**config.mk**
```make
export PLATFORM = asap7
export DESIGN_NAME = updown_driver
export DESIGN_NICKNAME = d
export VERILOG_FILES = /design/src/rtl/updown_pkg.sv /design/src/rtl/updown_phase_timer.sv /design/src/rtl/updown_driver.sv
export SDC_FILE = /design/constraint.sdc
export NUM_CORES = 1
export LEC_CHECK = 0
export ABC_AREA = 1
export BUFFER_PORTS_ARGS = -buffer_cell BUFx2_ASAP7_75t_R
export CAP_MARGIN = 20
export CORE_MARGIN = 1.2
export CORE_UTILIZATION = 45
export CORNER = BC
export CTS_CLUSTER_SIZE = 24
export DETAILED_ROUTE_END_ITERATION = 7
export PLACE_DENSITY = 0.63
export SLEW_MARGIN = 15
export SYNTH_ARGS = -nofsm -noshare
export SYNTH_HDL_FRONTEND = slang
export SYNTH_HIERARCHICAL = 1
export SYNTH_MINIMUM_KEEP_SIZE = 0
export SYNTH_SLANG_ARGS = --single-unit
```
**constraint.sdc**
```tcl
# times in ps, capacitances in fF
create_clock -name clk -period 440 [get_ports clk]
set_input_delay 88 -clock clk [delete_from_list [all_inputs] [get_ports clk]]
set_output_delay 88 -clock clk [all_outputs]
set_load 0.5 [all_outputs]
```
**src/rtl/updown_pkg.sv**
```systemverilog
// Shared types, default parameters and the shortest-path direction rule
// for the up/down counter press driver.
package updown_pkg;

    localparam int DEF_WIDTH       = 8;
    localparam int DEF_HOLD_CYCLES = 2;
    localparam int DEF_GAP_CYCLES  = 2;

    typedef enum logic [1:0] {
        IDLE,
        PRESS,
        GAP,
        FINISH
    } state_t;

    typedef enum logic {
        DIR_UP,
        DIR_DOWN
    } dir_t;

    // Shortest path modulo 2^width; an exact half-turn tie resolves to UP.
    function automatic dir_t calc_dir(input logic [31:0] tgt,
                                      input logic [31:0] mirror,
                                      input int unsigned width);
        logic [31:0] mask;
        logic [31:0] diff;
        logic [31:0] half;
        mask = (width >= 32) ? '1 : ((32'd1 << width) - 32'd1);
        diff = (tgt - mirror) & mask;
        half = 32'd1 << (width - 1);
        return (diff <= half) ? DIR_UP : DIR_DOWN;
    endfunction

endpackage

```
**src/rtl/updown_phase_timer.sv**
```systemverilog
// Loadable down-counter; expire is high while the count sits at zero,
// marking the last cycle of a PRESS or GAP phase.
module updown_phase_timer #(
    parameter int TW = 2
) (
    input  logic          clk,
    input  logic          reset,
    input  logic          load,
    input  logic [TW-1:0] load_val,
    input  logic          en,
    output logic          expire
);

    logic [TW-1:0] cnt_q;
    logic [TW-1:0] cnt_d;

    // NOTE: cnt_d gets a default before any branch so the block cannot infer a latch.
    always_comb begin
        cnt_d = cnt_q;
        if (load) begin
            cnt_d = load_val;
        end else if (en && (cnt_q != '0)) begin
            cnt_d = cnt_q - TW'(1);
        end
    end

    // NOTE: sequential state uses non-blocking assignments so every flop samples pre-edge values.
    always_ff @(posedge clk) begin
        if (reset) begin
            cnt_q <= '0;
        end else begin
            cnt_q <= cnt_d;
        end
    end

    assign expire = (cnt_q == '0);

endmodule

```
**src/rtl/updown_driver.sv**
```systemverilog
// Press-sequence generator: walks a mirrored up/down counter to a target
// value with discrete, gap-separated button presses along the shortest path.
module updown_driver
    import updown_pkg::*;
#(
    parameter int WIDTH       = DEF_WIDTH,
    parameter int HOLD_CYCLES = DEF_HOLD_CYCLES,
    parameter int GAP_CYCLES  = DEF_GAP_CYCLES
) (
    input  logic             clk,
    input  logic             reset,
    input  logic             start,
    input  logic [WIDTH-1:0] target,
    output logic             up,
    output logic             down,
    output logic             busy,
    output logic             done,
    output logic [WIDTH-1:0] mirror
);

    localparam int MAX_PHASE = (HOLD_CYCLES > GAP_CYCLES) ? HOLD_CYCLES : GAP_CYCLES;
    localparam int TW        = (MAX_PHASE > 1) ? $clog2(MAX_PHASE) : 1;
    localparam logic [TW-1:0] HOLD_LOAD = TW'(HOLD_CYCLES - 1);
    localparam logic [TW-1:0] GAP_LOAD  = TW'(GAP_CYCLES - 1);

    state_t           state_q, state_d;
    dir_t             dir_q, dir_d;
    dir_t             new_dir;
    logic [WIDTH-1:0] tgt_q, tgt_d;
    logic [WIDTH-1:0] mirror_q, mirror_d;
    logic             up_q, up_d;
    logic             down_q, down_d;
    logic             busy_q, busy_d;
    logic             done_q, done_d;

    logic             tmr_load;
    logic [TW-1:0]    tmr_load_val;
    logic             tmr_en;
    logic             tmr_expire;

    updown_phase_timer #(
        .TW (TW)
    ) u_timer (
        .clk      (clk),
        .reset    (reset),
        .load     (tmr_load),
        .load_val (tmr_load_val),
        .en       (tmr_en),
        .expire   (tmr_expire)
    );

    always_comb begin
        state_d      = state_q;
        dir_d        = dir_q;
        tgt_d        = tgt_q;
        mirror_d     = mirror_q;
        up_d         = up_q;
        down_d       = down_q;
        busy_d       = busy_q;
        done_d       = 1'b0;
        tmr_load     = 1'b0;
        tmr_load_val = HOLD_LOAD;
        tmr_en       = 1'b0;
        new_dir      = calc_dir(32'(target), 32'(mirror_q), WIDTH);

        // busy stays up through the done cycle and drops on the one after
        if (done_q) begin
            busy_d = 1'b0;
        end

        case (state_q)
            IDLE: begin
                if (start) begin
                    tgt_d  = target;
                    busy_d = 1'b1;
                    if (target == mirror_q) begin
                        state_d = FINISH;
                    end else begin
                        dir_d    = new_dir;
                        up_d     = (new_dir == DIR_UP);
                        down_d   = (new_dir == DIR_DOWN);
                        tmr_load = 1'b1;
                        state_d  = PRESS;
                    end
                end
            end
            PRESS: begin
                tmr_en = 1'b1;
                if (tmr_expire) begin
                    up_d         = 1'b0;
                    down_d       = 1'b0;
                    mirror_d     = (dir_q == DIR_UP) ? mirror_q + WIDTH'(1)
                                                     : mirror_q - WIDTH'(1);
                    tmr_load     = 1'b1;
                    tmr_load_val = GAP_LOAD;
                    state_d      = GAP;
                end
            end
            GAP: begin
                tmr_en = 1'b1;
                if (tmr_expire) begin
                    if (mirror_q == tgt_q) begin
                        state_d = FINISH;
                    end else begin
                        up_d     = (dir_q == DIR_UP);
                        down_d   = (dir_q == DIR_DOWN);
                        tmr_load = 1'b1;
                        state_d  = PRESS;
                    end
                end
            end
            FINISH: begin
                done_d  = 1'b1;
                state_d = IDLE;
            end
            default: begin
                state_d = IDLE;
            end
        endcase
    end

    always_ff @(posedge clk) begin
        if (reset) begin
            state_q  <= IDLE;
            dir_q    <= DIR_UP;
            tgt_q    <= '0;
            mirror_q <= '0;
            up_q     <= 1'b0;
            down_q   <= 1'b0;
            busy_q   <= 1'b0;
            done_q   <= 1'b0;
        end else begin
            state_q  <= state_d;
            dir_q    <= dir_d;
            tgt_q    <= tgt_d;
            mirror_q <= mirror_d;
            up_q     <= up_d;
            down_q   <= down_d;
            busy_q   <= busy_d;
            done_q   <= done_d;
        end
    end

    assign up     = up_q;
    assign down   = down_q;
    assign busy   = busy_q;
    assign done   = done_q;
    assign mirror = mirror_q;

endmodule

```
Word-level counts from Yosys, hierarchy flattened
Index checks and enable logic that the tools add are counted.
{"block": "totals", "out_inout_bits": 12, "mem_bits_ro": 0, "memories": 0, "register_bits": 24, "mem_bits_rw": 0, "inputBits": 11, "latchBits": 0, "elab_cells": 69}
{"block": "classes", "bitwise": 3, "n_reduce_logical": 10, "muxes": 32, "n_addsub": 4, "n_eq_ne": 10, "n_shift": 0, "div_mod_pow": 0, "n_lt_le_gt_ge": 1, "mul": 0}
{"operator": "$mux 1", "count": 22}
{"operator": "$eq 8x8->1", "count": 2}
{"operator": "$mux 2", "count": 5}
{"operator": "$ne 2x2->1 const B", "count": 5}
{"operator": "$pmux 1 s3", "count": 3}
{"operator": "$add 8x1->8 const B", "count": 1}
{"operator": "$le 8x8->1 const B", "count": 1}
{"operator": "$mux 8", "count": 1}
{"operator": "$pmux 2 s4", "count": 1}
{"operator": "$sub 8x1->8 const B", "count": 1}
{"operator": "$sub 8x8->8", "count": 1}
{"operator": "$reduce_and 3->1", "count": 2}
{"operator": "$reduce_and 6->1", "count": 1}
{"operator": "$eq 2x2->1 const B", "count": 2}
{"operator": "$reduce_and 2->1", "count": 2}
{"operator": "$not 1->1", "count": 3}
{"operator": "$reduce_bool 3->1", "count": 1}
{"operator": "$eq 2x1->1 const B", "count": 1}
{"operator": "$logic_not 2->1", "count": 1}
{"operator": "$reduce_bool 2->1", "count": 1}
{"operator": "$reduce_or 2->1", "count": 1}
{"operator": "$logic_and 1x1->1", "count": 1}
{"operator": "$sub 1x1->1 const B", "count": 1}

Logic depth before layout (Yosys ltp)
{"block": "depth", "depth_word": 6, "depth_mapped": 11, "mapped_depth_nobuf": 10}

Modules after synthesis
The synthesis kept the hierarchy.
{"module": "updown_driver", "area_each_um2": 27.848, "instances": 1, "cells_per_inst": 217}
{"module": "updown_phase_timer", "area_each_um2": 0.860, "instances": 1, "cells_per_inst": 8}

Worst setup path before layout
No wires, ideal clock.
{"block": "synth_path", "path_kind": "input to register", "start": "in target[7]", "end": "reg u_timer.cnt_q", "arrival_ps": 199.0, "setup_ps": 15.3, "path_slack_ps": 225.7, "required_time_ps": 424.7, "path_buffers": 0, "path_stages": 8, "cell_sequence": "XOR2x2 -> NAND2x2 -> NOR2x2 -> NAND3x2 -> NAND2x2 -> NOR2x2 -> AOI21x1 -> NOR2x2"}
{"block": "synth_between", "elab_chain_cells": 5}
{"item": "start, declared", "line_no": "updown_driver.sv:13", "source": "input logic [WIDTH-1:0] target,"}
{"item": "$eq 8x8->1 *", "line_no": "updown_driver.sv:76", "source": "if (target == mirror_q) begin"}
{"item": "$mux 1 *", "line_no": "updown_driver.sv:76"}
{"item": "$mux 1 *", "line_no": "updown_driver.sv:73", "source": "if (start) begin"}
{"item": "$pmux 1 s3 *", "line_no": "updown_driver.sv:71", "source": "case (state_q)"}
{"item": "via tmr_load", "line_no": "updown_driver.sv:36", "source": "logic tmr_load;"}
{"item": "$mux 1 / $reduce_bool 2->1 (equally long branches)"}
{"item": "end signal, assigned", "line_no": "updown_phase_timer.sv:32", "source": "cnt_q <= cnt_d;"}
{"item": "end, declared", "line_no": "updown_phase_timer.sv:14", "source": "logic [TW-1:0] cnt_q;"}
Mark *: on every way through the listed nets, which the timed path passes. The rest lies on a longest branch.
A chain may end at the register's enable or synchronous reset.

Worst setup path after layout
{"block": "layout_path", "start": "reg mirror_q[0], in the netlist mirror[0]", "end": "out mirror[0]"}
{"item": "start, declared", "line_no": "updown_driver.sv:30", "source": "logic [WIDTH-1:0] mirror_q, mirror_d;"}
{"item": "start signal, assigned", "line_no": "updown_driver.sv:136", "source": "mirror_q <= mirror_d;"}
{"item": "end, declared", "line_no": "updown_driver.sv:18", "source": "output logic [WIDTH-1:0] mirror"}
No word-level cell between the ends.

==> results.py <==
metrics = {
    "run_status": {
        "status": "completed",
    },
    "power": {
        "peakVddDrop_uv": 2720,
        "switching_share": 0.457,
        "seqPwrFrac": 0.312,
        "power_frac_clock": 0.073,
        "p_per_area_mw_per_mm2": 18100,
        "p_int_uw": 307,
        "netSwitchingPower_uw": 258,
        "p_leak_uw": 0.0186,
        "power.share.combinational": 0.615,
    },
    "placement": {
        "io_buffers": 22,
        "hpwl_um": 372,
        "dpl-instance-area_um2": 30.8,
        "place_congestion": 0.547,
    },
    "setup_path": {
        "rrSetupSlack_ps": 233,
        "path_buf_inv": 2,
        "cp-start-kind": "register",
        "slowest_stage": "DFFHQNx1",
        "cpLargestDelayFamily": "flip-flops",
        "cp_data_required_time_ps": 352,
        "slowest_delay_ps": 76,
        "crit_arrival_ps": 152,
        "critPathKind": "reg -> out",
        "crit_fanout": 8,
        "end_kind": "output port",
        "cp_cell_sequence": "INVx2 -> BUFx2",
    },
    "detailed_routing": {
        "m2_length_um": 211,
        "avgViaCountPerCell": 5.71,
        "wl_per_cell_um": 1.49,
        "wl_um": 447,
        "wl_m3_um": 203,
        "dr_total_vias": 1707,
        "drc_errors": 0,
        "wl_m4_um": 19,
        "drtPass1Iterations": 2,
        "antenna_left": 0,
        "first_iter_violations": 17,
    },
    "floorplan": {
        "dieArea_um2": 108,
        "rows": 29,
        "coreArea_um2": 62.2,
        "die_w_um": 10.4,
        "initial_core_util": 0.462,
        "io_pins": 23,
        "die_h_um": 10.4,
    },
    "clock_tree": {
        "clk_pin_slew_ps": 32,
        "clock-sinks": 24,
        "clk_path_buf_depth": 2,
        "cts_tree": "built",
        "htree_levels": 1,
        "clkLatencyLatePin_ps": 37,
        "cts_setup_buffers": 0,
        "cts_buffers": 3,
        "cts-root-buf": "BUFx2",
        "ctsResizeCount": 0,
        "cts_hold_buf": 0,
    },
    "sta": {
        "rsz0062_at_grt": "no",
        "finalClockSkew_ps": 3.29,
        "worstMarginPinSlew_ps": 87.9,
        "maxSlewViolCount": 0,
        "finalCriticalPeriod_ps": 240,
        "finalSetupTns_ps": 0,
        "slew_headroom": 0.725,
        "period_share": 0.545,
        "setup-violations-final": 0,
        "hold_violations": 0,
        "fmaxAchievable_ghz": 4.17,
    },
    "grt": {
        "m4_usage": 0.0155,
        "use_m3": 0.0992,
        "grt_max_degree": 16,
        "overflow": 0,
        "busiest_layer": "M2",
        "track_usage": 0.0530,
        "first_global_vias": 1693,
        "grt_util_m2": 0.127,
        "grt_first_pass_wirelength_um": 750,
    },
    "synth": {
        "ys.warnings.count": 33,
        "syn-mean-instance-area_um2": 0.128,
        "syn_inst": 225,
        "ys_async_sr_fraction": 0,
        "synth_flop_cell": "DFFHQNx1",
        "ys_seq_area_frac": 0.244,
        "netlist_area_um2": 28.7,
        "syn_nets": 237,
        "ys_types": 31,
        "ys_seq_elements": 24,
    },
    "cells_and_area": {
        "syn2layout_area_growth_pct": 8.43,
        "drive_gt1_frac": 0.394,
        "seq_area_um2": 7.00,
        "final_util": 0.501,
        "multi_input_area_um2": 18.6,
        "nFillCells": 338,
        "nets": 254,
        "finalInstanceArea_um2": 31.1,
        "n_antenna_cell": 0,
    },
    "run": {
        "maxCapViolations": 0,
    },
    "hold_path": {
        "holdCritPathClass": "reg -> reg",
    },
}
final cells by class:
class / instances / area share
Sequential cell: 24 / 0.225
Inverter: 38 / 0.0595
Clock buffer: 4 / 0.0108
Timing Repair Buffer: 22 / 0.0515
Tap cell: 58 / 0.0543
Multi-Input combinational cell: 152 / 0.598
Tie cell: 1 / 0.00141
layer usage:
layer / part of all wire / up-vias
M1: - / 732
M2: 0.47 / 918
M3: 0.45 / 42
M6: 0 / 0
M4: 0.043 / 15
M7: 0 / -
M5: 0.027 / 0
power groups by stage:
stage                     Sequential (µW)  Combinational [µW]  Clock [µW]
after CTS                             177                 351        41.9
after global routing                  180                 365        44.2
final                                 176                 347        41.0
after global placement                181                 349           0
after detailed placement              180                 349           0
after floorplan                       156                 352           0
Yosys cell counts, types with 4 or more instances:
master / n / area [µm²]
INVx1: 27 / 1.18
DFFHQNx1: 24 / 7.00
AOI21x1: 20 / 2.33
NAND2x1: 18 / 1.57
OA21x2: 18 / 1.84
NOR2x1: 14 / 1.22
OAI21x1: 14 / 1.63
INVx2: 9 / 0.525
XOR2x2: 9 / 1.44
NOR2x2: 8 / 1.17
AO21x1: 7 / 0.612
XNOR2x2: 7 / 1.12
BUFx6f: 6 / 0.875
AND2x2: 5 / 0.437
NAND2x2: 5 / 0.729
XNOR2x1: 5 / 0.875
NAND3x1: 4 / 0.642
metrics by stage:
step | total power (µW) | hold WS, ps | setup WS, ps | instances
6_report | 565 | 39.8 | 200 | 299
5_1_grt | 589 | 41.7 | 193 | 299
4_1_cts | 569 | 39.7 | 198 | 299
3_5_place_dp | 530 | 38.5 | 196 | 295
3_3_place_gp | 530 | 38.4 | 198 | 295
2_1_floorplan | 508 | 36.4 | 226 | 225
state kept, by name, indices dropped and copies added, names as in the netlist:
signal	count
state_q	2
busy	1
mirror	8
tgt_q	8
up	1
dir_q	1
down	1
done	1
u_timer/cnt_q	1
kinds of logic (layout without fill, tap and decap cells):
logic type,after synthesis,count (layout),synth area share
AO/OA/AOI/OAI,67,67,0.267
AND/OR/NAND/NOR,62,62,0.248
buffers and inverters,48,64,0.107
flip-flops,24,24,0.244
XOR/XNOR,22,22,0.126
adder cells (fa/ha/maj),1,1,0.00711
other,1,1,0.00152
worst paths after layout:
check	from	endpoint	depth (start not counted)
max	mirror[0]$_SDFFE_PP0P_	mirror[0]	2
min	tgt_q[6]$_SDFFE_PP0P_	tgt_q[6]$_SDFFE_PP0P_	1
max reg2reg	mirror[0]$_SDFFE_PP0P_	down$_SDFFE_PP0P_	9
min reg2reg	tgt_q[6]$_SDFFE_PP0P_	tgt_q[6]$_SDFFE_PP0P_	1
layout by cell type, fill, tap and decap left out, types with 2 or more instances in the layout:
cell type,n
INVx1,27
BUFx2,25
DFFHQNx1,24
AOI21x1,20
NAND2x1,18
OA21x2,18
NOR2x1,14
OAI21x1,14
INVx2,9
XOR2x2,9
NOR2x2,8
AO21x1,7
XNOR2x2,7
AND2x2,5
XNOR2x1,5
NAND2x2,5
NAND3x1,4
AOI22x1,3
NOR3x1,3
INVx3,2
NAND3x2,2
AND3x1,2
OA211x2,2
AOI211x1,2
Note: power is estimated with default switching activity, not from simulation.
